==> src/rtl/mac_tx_framer.sv <==
// MAC transmit framer: buffers one client payload, wraps it as DEST/SRC/LEN/payload/CHK
// and streams it to the PHY byte interface with collision backoff and bounded retries.
module mac_tx_framer #(
    parameter logic [7:0]  MY_ADDR        = 8'h11,
    parameter int          MAX_LEN        = 64,
    parameter int          MAX_RETRY      = 7,
    parameter int          SLOT_CYCLES    = 256,
    parameter int          RESULT_TIMEOUT = 4096,
    parameter logic [15:0] LFSR_SEED      = 16'hACE1
) (
    input  logic       clk_40mhz,
    input  logic       reset,
    input  logic [7:0] s_data,
    input  logic       s_valid,
    input  logic       s_last,
    output logic       s_ready,
    input  logic [7:0] dest_addr,
    output logic [7:0] D_TX,
    output logic       D_TX_ready,
    input  logic       IB,
    input  logic       CD,
    input  logic       TX_success,
    output logic       busy,
    output logic       done,
    output logic       fail,
    output logic [3:0] retry_count
);
    localparam int AW = (MAX_LEN > 1) ? $clog2(MAX_LEN) : 1;
    localparam int BW = $clog2(1024 * SLOT_CYCLES + 1);
    localparam int TW = $clog2(RESULT_TIMEOUT + 1);

    typedef enum logic [2:0] {
        S_IDLE, S_LOAD, S_WAIT_IDLE, S_SEND, S_WAIT_RESULT, S_BACKOFF
    } state_t;

    state_t          r_state, w_state_next;
    logic [7:0]      r_dest, w_dest_next;
    logic [7:0]      r_len, w_len_next;
    logic [8:0]      r_cnt, w_cnt_next;
    logic [8:0]      r_idx, w_idx_next;
    logic [7:0]      r_sum, w_sum_next;
    logic [TW-1:0]   r_timer, w_timer_next;
    logic [BW-1:0]   r_backoff, w_backoff_next;
    logic [3:0]      r_retry, w_retry_next;
    logic [15:0]     r_lfsr;
    logic            r_s_ready;
    logic [7:0]      r_d_tx, w_d_tx_next;
    logic            r_d_tx_ready, w_d_tx_ready_next;
    logic            r_busy, r_done, w_done_next, r_fail, w_fail_next;

    logic [7:0]      r_buf [MAX_LEN];
    logic [7:0]      r_rd_data;
    logic            w_accept;
    logic [AW-1:0]   w_wr_addr, w_rd_addr;
    logic [7:0]      w_byte;
    logic [8:0]      w_frame_end;
    logic            w_attempt_fail;
    logic [3:0]      w_retry_inc;
    logic [9:0]      w_mask, w_k;

    assign w_accept    = s_valid & r_s_ready;
    assign w_wr_addr   = (r_state == S_IDLE) ? '0 : AW'(r_cnt);
    // Prefetch two indices ahead so the registered read lands as payload byte idx-3 is due.
    assign w_rd_addr   = AW'(r_idx - 9'd2);
    assign w_frame_end = {1'b0, r_len} + 9'd4;
    assign w_retry_inc = r_retry + 4'd1;
    assign w_mask      = (w_retry_inc >= 4'd10) ? 10'h3FF : ((10'd1 << w_retry_inc) - 10'd1);
    assign w_k         = r_lfsr[9:0] & w_mask;

    always_ff @(posedge clk_40mhz) begin
        if (w_accept) begin
            r_buf[w_wr_addr] <= s_data;
        end
        r_rd_data <= r_buf[w_rd_addr];
    end

    always_comb begin
        if (r_idx == 9'd1) begin
            w_byte = MY_ADDR;
        end else if (r_idx == 9'd2) begin
            w_byte = r_len;
        end else if (r_idx == {1'b0, r_len} + 9'd3) begin
            w_byte = ~r_sum;
        end else begin
            w_byte = r_rd_data;
        end
    end

    always_comb begin
        w_state_next      = r_state;
        w_dest_next       = r_dest;
        w_len_next        = r_len;
        w_cnt_next        = r_cnt;
        w_idx_next        = r_idx;
        w_sum_next        = r_sum;
        w_timer_next      = r_timer;
        w_backoff_next    = r_backoff;
        w_retry_next      = r_retry;
        w_d_tx_next       = r_d_tx;
        w_d_tx_ready_next = 1'b0;
        w_done_next       = 1'b0;
        w_fail_next       = 1'b0;
        w_attempt_fail    = 1'b0;
        case (r_state)
            S_IDLE: begin
                if (w_accept) begin
                    w_dest_next = dest_addr;
                    w_cnt_next  = 9'd1;
                    if (s_last || MAX_LEN == 1) begin
                        w_len_next   = 8'd1;
                        w_state_next = S_WAIT_IDLE;
                    end else begin
                        w_state_next = S_LOAD;
                    end
                end
            end
            S_LOAD: begin
                if (w_accept) begin
                    w_cnt_next = r_cnt + 9'd1;
                    if (s_last || w_cnt_next == 9'(MAX_LEN)) begin
                        w_len_next   = w_cnt_next[7:0];
                        w_state_next = S_WAIT_IDLE;
                    end
                end
            end
            S_WAIT_IDLE: begin
                if (IB) begin
                    w_d_tx_ready_next = 1'b1;
                    w_d_tx_next       = r_dest;
                    w_sum_next        = r_dest;
                    w_idx_next        = 9'd1;
                    w_state_next      = S_SEND;
                end
            end
            S_SEND: begin
                if (CD) begin
                    w_attempt_fail = 1'b1;
                end else if (r_idx == w_frame_end) begin
                    w_timer_next = '0;
                    w_state_next = S_WAIT_RESULT;
                end else begin
                    w_d_tx_ready_next = 1'b1;
                    w_d_tx_next       = w_byte;
                    w_sum_next        = r_sum + w_byte;
                    w_idx_next        = r_idx + 9'd1;
                end
            end
            S_WAIT_RESULT: begin
                if (CD) begin
                    w_attempt_fail = 1'b1;
                end else if (TX_success) begin
                    w_done_next  = 1'b1;
                    w_state_next = S_IDLE;
                end else if (r_timer == TW'(RESULT_TIMEOUT - 1)) begin
                    w_attempt_fail = 1'b1;
                end else begin
                    w_timer_next = r_timer + TW'(1);
                end
            end
            S_BACKOFF: begin
                if (r_backoff <= BW'(1)) begin
                    w_state_next = S_WAIT_IDLE;
                end else begin
                    w_backoff_next = r_backoff - BW'(1);
                end
            end
            default: w_state_next = S_IDLE;
        endcase

        // Buffer contents and LEN are kept, so a retransmission is byte-identical.
        if (w_attempt_fail) begin
            if (r_retry == 4'(MAX_RETRY)) begin
                w_fail_next  = 1'b1;
                w_state_next = S_IDLE;
            end else begin
                w_retry_next = w_retry_inc;
                if (w_k == 10'd0) begin
                    w_state_next = S_WAIT_IDLE;
                end else begin
                    w_backoff_next = BW'(w_k) * BW'(SLOT_CYCLES);
                    w_state_next   = S_BACKOFF;
                end
            end
        end

        if (w_state_next == S_IDLE) begin
            w_retry_next = 4'd0;
        end
    end

    always_ff @(posedge clk_40mhz or posedge reset) begin
        if (reset) begin
            r_state      <= S_IDLE;
            r_dest       <= 8'd0;
            r_len        <= 8'd0;
            r_cnt        <= 9'd0;
            r_idx        <= 9'd0;
            r_sum        <= 8'd0;
            r_timer      <= '0;
            r_backoff    <= '0;
            r_retry      <= 4'd0;
            r_lfsr       <= LFSR_SEED;
            r_s_ready    <= 1'b1;
            r_d_tx       <= 8'd0;
            r_d_tx_ready <= 1'b0;
            r_busy       <= 1'b0;
            r_done       <= 1'b0;
            r_fail       <= 1'b0;
        end else begin
            r_state      <= w_state_next;
            r_dest       <= w_dest_next;
            r_len        <= w_len_next;
            r_cnt        <= w_cnt_next;
            r_idx        <= w_idx_next;
            r_sum        <= w_sum_next;
            r_timer      <= w_timer_next;
            r_backoff    <= w_backoff_next;
            r_retry      <= w_retry_next;
            r_lfsr       <= {r_lfsr[14:0], r_lfsr[15] ^ r_lfsr[13] ^ r_lfsr[12] ^ r_lfsr[10]};
            r_s_ready    <= (w_state_next == S_IDLE) || (w_state_next == S_LOAD);
            r_d_tx       <= w_d_tx_next;
            r_d_tx_ready <= w_d_tx_ready_next;
            r_busy       <= (w_state_next != S_IDLE);
            r_done       <= w_done_next;
            r_fail       <= w_fail_next;
        end
    end

    assign s_ready     = r_s_ready;
    assign D_TX        = r_d_tx;
    assign D_TX_ready  = r_d_tx_ready;
    assign busy        = r_busy;
    assign done        = r_done;
    assign fail        = r_fail;
    assign retry_count = r_retry;
endmodule

==> config.mk <==
export PLATFORM = asap7
export DESIGN_NAME = mac_tx_framer
export DESIGN_NICKNAME = d
export VERILOG_FILES = /design/src/rtl/mac_tx_framer.sv
export SDC_FILE = /design/constraint.sdc
export NUM_CORES = 1
export LEC_CHECK = 0
export BUFFER_PORTS_ARGS = -buffer_cell BUFx2_ASAP7_75t_R
export CAP_MARGIN = 5
export CORE_UTILIZATION = 42
export CORNER = BC
export CTS_CLUSTER_SIZE = 16
export DETAILED_ROUTE_END_ITERATION = 8
export SYNTH_ARGS = -nofsm -noshare
export SYNTH_HDL_FRONTEND = slang
export SYNTH_SLANG_ARGS = --single-unit
==> constraint.sdc <==
# times in ps, capacitances in fF
create_clock -name clk_40mhz -period 350 [get_ports clk_40mhz]
set_input_delay 52.5 -clock clk_40mhz [delete_from_list [all_inputs] [get_ports clk_40mhz]]
set_output_delay 52.5 -clock clk_40mhz [all_outputs]
set_load 1 [all_outputs]
==> flow_summary.yaml, run 1 <==
routing:
  drc_errors: 0
  routedWlPerCell_um: 2.66
  wl_m2_mm: 4.49
  firstDrtPassIters: 4
  ant_nets: 0
  vias: 30519
  viasPerCell: 7.85
  m3_length_mm: 4.97
  wl_m4_um: 756
  drt_wl_total_mm: 10.3
  drt_iter0_drc: 666
die:
  ios: 40
  core_um2: 1070
  die_w_um: 34.8
  dieArea_um2: 1210
  start_util_pct: 42.1
  row_count: 121
  die_h_um: 34.8
yosys:
  synth_seq_area_share_pct: 42.9
  synth.ff_latch_count: 630
  ys.flop_type: "DFFHQNx1"
  synthArstFlopShare_pct: 17.5
  netlist_area_um2: 451
  syn-mean-instance-area_um2: 0.130
  synth_warnings: 1
  synth_cells: 3460
  synth_cell_type_count: 53
critical_path:
  end_kind: "flip-flop"
  crit_chain: "BUFx6f > AOI211x1 > XNOR2x2 > OR3x1 > AO211x2 > OA211x2 > AO221x1 > FAx1 > AND2x2 > MAJx2 > OA31x2 > MAJx2 > XNOR2x2 > AO21x1 > AO22x1"
  critPathSlowestCell: "DFFASRHQNx1"
  crit_fanout: 5
  cp.arrival_ps: 439
  critical_path_class: "reg2reg"
  cp-start-kind: "flip-flop"
  critPathMaxStageDelay_ps: 51
  cp.required_ps: 409
run_status:
  status: "finished, violations left"
  violations: "setup timing"
power_and_ir_drop:
  ir_drop_mv: 16.5
  power.total_uw: 11700
  p_leak_uw: 0.317
  power_density_nw_per_um2: 24300
sta:
  whs_ps: 3.92
  finClkSkew_ps: 11.5
  setup_viol: 4
  setup_slack_ps: -29.8
  drv_slew: 0
  relSlewSlack_pct: 35.7
  fmaxAchievable_mhz: 2630
  min_period_ps: 380
  worst_pin_slew_ps: 206
  period_share_pct: 109
  rsz0062_at_grt: "yes"
  hold_viol: 0
job:
  cap_violations: 0
global_route:
  grt_first_pass_wirelength_mm: 15.5
  grt-ovfl-total: 0
  grt_max_degree: 104
  grt_usage_pct: 10.2
  grt_pass1_vias: 26633
layout:
  fillers: 5442
  multi_input_area_um2: 230
  final_area_um2: 480
  ff_latch_area_um2: 193
  nets: 3594
  drive_gt1_share_pct: 29.9
  areaGrowthSynthToFinish_pct: 6.61
  antennaDiodeCount: 0
placed_design:
  place_area_um2: 462
  numPortBuffers: 39
  dpl_worst_slack_ps: -26.0
  hpwl_mm: 6.52
  place_congestion: 0.563
cts:
  cts_max_path_buffers: 3
  cts_tree: "built"
  clk_pin_slew_ps: 12
  cts.sinks: 630
  clock_latency_ps: 80
  numCtsBuffers: 45
  cts-root-buf: "BUFx8"
  htree_levels: 2
min_path:
  min_path_type: "in2async"
-- where the power goes --
part / internal (uW) / total [uW] / switching, uW / leakage, uW
logic: 2670 / 5280 / 2610 / 0.222
clock network: 1200 / 2220 / 1020 / 0.0152
registers: 3710 / 4170 / 461 / 0.0800
total: 7580 / 11700 / 4090 / 0.317
-- placed cells by master, fill, tap and decap left out, types with 3 or more instances in the layout --
cell | netlist | routed
BUFx16f | 0 | 41
OR4x1 | 13 | 13
BUFx8 | 0 | 5
DFFHQNx1 | 520 | 520
OR3x1 | 84 | 84
AO221x1 | 31 | 31
AND4x1 | 22 | 21
OA211x2 | 88 | 88
AO32x1 | 7 | 7
AND2x2 | 305 | 305
TIEHIx1 | 1 | 110
BUFx3 | 3 | 149
DFFASRHQNx1 | 110 | 110
AO222x2 | 4 | 4
AO31x2 | 3 | 3
XOR2x2 | 16 | 16
BUFx2 | 270 | 69
OR2x2 | 45 | 45
OA31x2 | 3 | 3
AND5x1 | 4 | 4
INVx2 | 0 | 3
INVx1 | 137 | 132
AOI211x1 | 4 | 4
NAND2x1 | 259 | 259
AO22x1 | 29 | 29
AO211x2 | 3 | 3
OA21x2 | 261 | 261
NOR2x1 | 344 | 344
AND3x1 | 81 | 80
AO21x1 | 695 | 695
OAI21x1 | 36 | 36
AOI21x1 | 18 | 18
XNOR2x2 | 29 | 29
AOI22x1 | 3 | 3
OR5x1 | 3 | 3
BUFx6f | 6 | 24
-- logic make-up after synthesis --
group / after synthesis / synth area share (%)
AO/OA/AOI/OAI: 1194 / 26.3
AND/OR/NAND/NOR: 1170 / 23.1
flip-flops: 630 / 42.9
buffers and inverters: 416 / 5.95
XOR/XNOR: 46 / 1.64
adder cells (fa/ha/maj): 3 / 0.104
other: 1 / 0.00971
-- state kept, by name, indices dropped and copies added, names as in the netlist, 3 cells and up --
register     cells
r_buf          512
r_backoff       19
r_lfsr          16
r_timer         13
r_cnt            9
r_idx            9
D_TX             8
r_dest           8
r_len            8
r_rd_data        8
r_sum            8
retry_count      4
r_state          3
-- what timing repair did --
item / in CTS / in global routing
pin swaps: 12 / 10
hold endpoints to repair: 9 / 0
setup endpoints to repair: 13 / 18
setup buffers: 8 / 5
hold buffers: 19 / 0
gates resized for setup: 2 / 5
-- synth_stat cells (all sizes together) (31+ instances only) --
cell,number,area [um^2]
DFFASRHQN,110,41.7
INV,137,5.99
AND2,306,26.8
OR2,46,4.11
OA211,88,10.3
BUF,279,20.8
OR3,85,7.45
AO221,31,4.52
OAI21,36,4.20
NAND2,260,22.8
AO21,695,60.8
DFFHQN,520,152
AND3,82,7.29
OA21,261,26.6
NOR2,345,30.2
-- area by class of cell --
| cell class | instances | area share, % |
|---|---|---|
| multi-input cells | 2413 | 48.0 |
| clock buffers | 57 | 3.09 |
| repair buffers | 233 | 4.37 |
| clock inverters | 3 | 0.200 |
| flip-flops and latches | 630 | 40.3 |
| inverters | 137 | 1.27 |
| well taps | 303 | 1.84 |
| tie cells | 110 | 1.00 |
-- layer usage --
metal  vias up  share of wire, %  global-route usage (%)
M1       11779                 -                       -
M2       17310                43                    26.0
M3        1329                48                    20.4
M4         101               7.3                    1.79
M5           0               1.3                    1.22
M6           0                 0                       0
M7           -                 0                       0
-- path summary, 6_finish.rpt --
kind / startpoint / depth (start not counted) / slack (ps) / endpoint
worst min-delay path: reset / 2 / 4 / r_backoff[8]
worst min register to register: r_lfsr[14] / 1 / 27 / r_lfsr[15]
worst max-delay path: r_len[3] / 15 / -30 / r_sum[6]
worst max register to register: r_len[3] / 15 / -30 / r_sum[6]
max in group asynchronous: reset / 3 / 266 / r_idx[1]
min in group clk_40mhz: s_data[4] / 2 / 6 / r_buf[42][4]
-- critical path: cells and delay by family, from the launching register on --
| kind | cells | cell delay (ps) |
|---|---|---|
| fa+ha+maj | 3 | 63 |
| flops | 1 | 51 |
| compound gates | 7 | 133 |
| buf+inv | 1 | 20 |
| simple gates | 2 | 43 |
| xor+xnor | 2 | 50 |
-- per-stage QoR --
step,std cells,utilization [%],setup TNS [ps]
3_5_place_dp,3797,43.2,-61.3
5_1_grt,3886,44.9,-123
6_report,3886,44.9,-75.3
4_1_cts,3883,44.9,-83.5
3_3_place_gp,3797,43.2,-49.6
2_1_floorplan,3569,-,-94.1
(Power assumes the default switching activity.)
==> run 2, diff against run 1 <==
ABC_AREA = 1   (was not set)
GPL_ROUTABILITY_DRIVEN = 0   (was not set)
==> run 2 against run 1 <==
The flow finishes with violations (slew limit, setup timing). Sequential share of layout area increased by 0.36 points. Critical path depth shrank 7. Design area down 0.89%. Global-route usage shrank 0.21 points. Utilization increased by 0.19 points. Routed wire length down 2.0%. Synthesized cell count decreased by 0.12%. Setup slack worse by 41 ps. Clock power is essentially flat. First-iteration DRC count up 13%. Flip-flop and latch count did not move. Power increased by 8.1%. Critical path type unchanged. Largest cell class unchanged.
==> flow_summary.yaml, run 2 <==
run_status:
  status: "finished, violations left"
  violations: "slew limit, setup timing"
critical_path:
  critPathMaxStageDelay_ps: 67
  critPathSlowestCell: "AO21x1"
  end_kind: "flip-flop"
  cp.required_ps: 410
  crit_buf_inv: 3
  cp_common_cell: "AO21x1"
  crit_chain: "BUFx3 > INVx3 > BUFx6f > AO21x1 > AO221x1 > AO21x1 > AO21x1 > NAND2x1"
  crit_fanout: 129
  critical_path_class: "reg2reg"
  crit_family: "compound AO/OA/AOI/OAI gates"
  cp.arrival_ps: 481
  cp-start-kind: "flip-flop"
routing:
  firstDrtPassIters: 4
  vias: 30030
  viasPerCell: 7.76
  drt_iter0_drc: 752
  drt_wl_total_mm: 10.1
  drc_errors: 0
  routedWlPerCell_um: 2.62
  ant_nets: 0
sta:
  relSlewSlack_pct: -46.7
  period_share_pct: 120
  fmaxAchievable_mhz: 2380
  setup_viol: 8
  whs_ps: 6.58
  drv_slew: 63
  setup_slack_ps: -70.4
  min_period_ps: 420
  hold_viol: 0
  rsz0062_at_grt: "yes"
  finClkSkew_ps: 11.7
  worst_pin_slew_ps: 470
min_path:
  min_path_type: "in2async"
layout:
  top_regs: "r_buf: 512 flops, r_backoff: 19 flops, r_lfsr: 16 flops"
  nets: 3581
  final_area_um2: 476
  final_common_cell: "AO21x1"
  drive_gt1_share_pct: 22.7
  largest_register_ff_count: 512
  antennaDiodeCount: 0
  regMostFlops: "r_buf"
  final_cell_mix: "615 x AO21x1, 520 x DFFHQNx1, 502 x NAND2x1"
  areaGrowthSynthToFinish_pct: 6.38
die:
  start_util_pct: 42.4
  dieArea_um2: 1200
  core_um2: 1060
  row_count: 120
  ios: 40
  die_w_um: 34.6
  die_h_um: 34.6
power_and_ir_drop:
  power_density_nw_per_um2: 26500
  p_sw_share_pct: 37.1
  p_comb_share_pct: 50.9
  p_switching_uw: 4680
  power_frac_clock_pct: 17.4
  seqPwrFrac_pct: 31.7
  intPower_uw: 7930
  p_leak_uw: 0.309
  ir_drop_mv: 13.8
yosys:
  synth_top_area_cell: "DFFHQNx1"
  synth_warnings: 1
  synthTopCellsByArea: "DFFHQNx1 34%, AO21x1 12%, NAND2x1 9.8%"
  syn-mean-instance-area_um2: 0.129
  synth_cell_type_count: 41
  synth_seq_area_share_pct: 43.2
  netlist_area_um2: 448
  ys.flop_type: "DFFHQNx1"
  synth.ff_latch_count: 630
  synthArstFlopShare_pct: 17.5
  yosysMostFrequentCell: "AO21x1"
  synth_cells: 3456
  synth_commonest_cells: "615 x AO21x1, 520 x DFFHQNx1, 503 x NAND2x1, 350 x NOR2x1, 295 x OA21x2"
  synth_top_area_share_pct: 33.9
global_route:
  grt-ovfl-total: 0
  grt_max_degree: 130
  grt_first_pass_wirelength_mm: 15.1
  grt_pass1_vias: 25920
  grt_usage_pct: 9.94
cts:
  htree_levels: 2
  numCtsBuffers: 45
  cts.sinks: 630
  cts-root-buf: "BUFx8"
  clock_latency_ps: 80
  clk_pin_slew_ps: 11
  cts_max_path_buffers: 3
  cts_tree: "built"
placed_design:
  hpwl_mm: 6.60
  place_area_um2: 458
  dpl_worst_slack_ps: 6.37
  numPortBuffers: 39
job:
  cap_violations: 0
## run 2: cell count changes after synthesis, moves of 40 or more
cell,change
AND2x2,-256
AO21x1,-80
INVx1,+150
NAND2x1,+244
OA211x2,+42
OR2x2,-40
OR3x1,-82
## run 2: path summary, 6_finish.rpt
kind                                 to      start  depth (start not counted)  slack (ps)
setup / recovery           r_rd_data[5]   r_idx[0]                          8         -70
hold / removal             r_backoff[4]      reset                          3           7
setup reg to reg           r_rd_data[5]   r_idx[0]                          8         -70
hold reg to reg               r_lfsr[6]  r_lfsr[5]                          1          30
max in group asynchronous      r_idx[0]      reset                          4         255
min in group clk_40mhz       r_state[2]         CD                          4          14
## run 2: layer usage
| metal | track usage, % | wire length, um | vias to the layer above |
|---|---|---|---|
| M5 | 1.49 | 148 | 2 |
| M4 | 1.65 | 731 | 109 |
| M6 | 0 | 3 | 0 |
| M3 | 19.9 | 4850 | 1246 |
| M2 | 25.3 | 4410 | 17107 |
| M7 | 0 | 0 | - |
| M1 | - | - | 11566 |
## run 2: tightest hold or removal path, stage by stage
cell	delay, ps
BUFx2	10
BUFx2	13
INVx2	36
## run 2: cell type report
class	instances	area, um^2
Fill cell	5409	579
Multi-Input combinational cell	2287	223
Sequential cell	630	193
Timing Repair Buffer	189	17.2
Clock buffer	57	14.9
Inverter	294	13.1
Tap cell	301	8.78
Tie cell	110	4.81
Clock inverter	2	0.700
## run 2: logic make-up after synthesis
| group | count (synthesis) | share of synthesized area, % |
|---|---|---|
| buf+inv | 538 | 6.94 |
| fa+ha+maj | 1 | 0.0456 |
| other cells | 1 | 0.00977 |
| compound gates | 1200 | 26.9 |
| flops | 630 | 43.2 |
| simple gates | 1037 | 21.2 |
| xor+xnor | 49 | 1.78 |
## run 2: per-stage QoR
stage	utilization [%]	power, uW	setup TNS [ps]	cells
after detailed placement	43.4	10400	0	3781
final	45.1	12600	-518	3870
after CTS	45.0	12500	0	3858
after global placement	43.4	10400	0	3781
after floorplan	-	9480	0	3565
after global routing	45.1	13000	-2.66	3870
## run 2: timing repair
action | CTS | global route
hold endpoints to repair | 33 | 0
gates resized for setup | 0 | 5
hold buffers | 18 | 0
setup buffers | 0 | 12
endpoints found under the setup margin | 0 | 4
## run 2: power groups by stage
stage               logic (uW)  clock network, uW  registers [uW]
global placement          6280                  0            4090
CTS                       6300               2210            4010
finish                    6420               2190            4010
global route              6670               2290            4030
floorplan                 5440                  0            4040
detailed placement        6280                  0            4090
==> run 3, diff against run 2 <==
==> constraint.sdc (replaced) <==
# times in ps, capacitances in fF
create_clock -name clk_40mhz -period 350 [get_ports clk_40mhz]
set_input_delay 17.5 -clock clk_40mhz [delete_from_list [all_inputs] [get_ports clk_40mhz]]
set_output_delay 17.5 -clock clk_40mhz [all_outputs]
set_load 1 [all_outputs]
==> run 3 against run 2 <==
The run now ends clean. Global-route usage up 0.19 points. Sequential power about the same. Register-to-register slack better by 79 ps. Critical path type unchanged. Combinational power up 2%. Via count up 0.79%. First-iteration DRC count down 3.9%. Worst hold slack better by 0.26 ps. Critical path depth up 10. Utilization up 0.53 points. Maximum frequency up 23%.
==> flow_summary.yaml, run 3 (synthesis results as in run 2) <==
run_status:
  status: "complete, no violations"
cts:
  clk_pin_slew_ps: 11
  cts_max_path_buffers: 3
  cts_tree: "built"
  clock_latency_ps: 80
  numCtsBuffers: 45
  cts-root-buf: "BUFx8"
  htree_levels: 2
  cts.sinks: 630
min_path:
  min_path_type: "in2reg"
placed_design:
  place_area_um2: 458
  hpwl_mm: 6.51
  numPortBuffers: 39
  dpl_worst_slack_ps: 5.59
layout:
  areaGrowthSynthToFinish_pct: 7.62
  nets: 3654
  final_area_um2: 482
  antennaDiodeCount: 0
  top_regs: "r_buf: 512 flops, r_backoff: 19 flops, r_lfsr: 16 flops"
  fin_util_pct: 45.7
  drive_gt1_share_pct: 24.2
  final_cell_mix: "615 x AO21x1, 520 x DFFHQNx1, 503 x NAND2x1"
  regMostFlops: "r_buf"
  final_common_cell: "AO21x1"
  fillers: 5416
  largest_register_ff_count: 512
critical_path:
  crit_fanout: 6
  cp-start-kind: "flip-flop"
  critPathSlowestCell: "DFFASRHQNx1"
  r2r_slack_ps: 9
  crit_chain: "NAND2x2 > NAND2x2 > XOR2x1 > NAND2x2 > NOR2x2 > NAND2x2 > BUFx3 > OAI21x1 > NAND2x1 > AOI21x1 > NAND2x1 > NOR2x1 > AOI21x1 > INVx1 > NAND2x1 > XOR2x1 > NAND2x1 > AOI21x1"
  critPathMaxStageDelay_ps: 59
  cp.required_ps: 408
  end_kind: "flip-flop"
  cp.arrival_ps: 400
  critical_path_class: "reg2reg"
sta:
  setup_viol: 0
  drv_slew: 0
  setup_slack_ps: 8.71
  worst_pin_slew_ps: 204
  finClkSkew_ps: 9.55
  period_share_pct: 97.5
  rsz0062_at_grt: "yes"
  relSlewSlack_pct: 36.2
  fin_tns_setup_ps: 0
  fmaxAchievable_mhz: 2930
  min_period_ps: 341
  hold_viol: 0
global_route:
  grt_first_pass_wirelength_mm: 15.3
  grt_usage_pct: 10.1
  grt-ovfl-total: 0
  grt_pass1_vias: 25826
  grt_max_degree: 130
power_and_ir_drop:
  power.total_uw: 12800
  ir_drop_mv: 16.1
  power_density_nw_per_um2: 26500
  p_leak_uw: 0.314
routing:
  routedWlPerCell_um: 2.61
  ant_nets: 0
  drc_errors: 0
  drt_iter0_drc: 723
  firstDrtPassIters: 5
  drt_wl_total_mm: 10.3
  vias: 30268
  viasPerCell: 7.67
die:
  dieArea_um2: 1200
  row_count: 120
  core_um2: 1060
  die_h_um: 34.6
  die_w_um: 34.6
  start_util_pct: 42.4
  ios: 40
job:
  cap_violations: 0
run 3: layout make-up:
cell class	count	area [um^2]	area share (%)
inverters	294	13.0	2.71
clock inverters	4	0.787	0.163
flip-flops and latches	630	193	40.1
tie cells	110	4.81	0.999
well taps	301	8.78	1.82
repair buffers	262	22.6	4.70
clock buffers	57	15.1	3.14
multi-input cells	2287	223	46.3
run 3: critical path: cells and delay by family (launching register included):
family	cells	cell delay [ps]
compound gates	4	46
flops	1	59
buf+inv	2	27
simple gates	10	142
xor+xnor	2	42
run 3: metal layers:
metal  routed length [um]  up-vias  track usage, %
M2                   4500    17242            25.9
M6                      0        0               0
M1                      -    11715               -
M5                    125        0            1.13
M3                   4990     1205            20.5
M7                      0        -               0
M4                    688      106            1.82
run 3: per-stage QoR:
step | std cells | hold slack, ps
floorplan | 3565 | 20.4
global placement | 3784 | 31.2
detailed placement | 3784 | 31.3
CTS | 3930 | 0.521
global route | 3945 | 1.50
finish | 3945 | 6.84
run 3: worst paths after layout:
path / from / end / depth (start not counted)
setup / recovery: r_len[0] / r_sum[5] / 18
hold / removal: s_data[6] / r_buf[57][6] / 4
setup reg to reg: r_len[0] / r_sum[5] / 18
hold reg to reg: r_lfsr[5] / r_lfsr[6] / 1
max in group asynchronous: reset / r_cnt[1] / 8
min in group asynchronous: reset / r_idx[3] / 7
run 3: where the power goes:
group	switching (uW)	internal, uW
Combinational	3320	3210
Sequential	392	3620
Clock	1020	1220
Total	4730	8050
run 3: repair_timing:
| item | 4_1_cts | 5_1_grt |
|---|---|---|
| setup endpoints to repair | 1 | 4 |
| endpoints found under the hold margin | 284 | 0 |
| gates cloned | 0 | 0 |
| pin swaps | 0 | 14 |
| hold buffers | 82 | 0 |
| setup buffers | 3 | 15 |
| resized for setup | 0 | 1 |
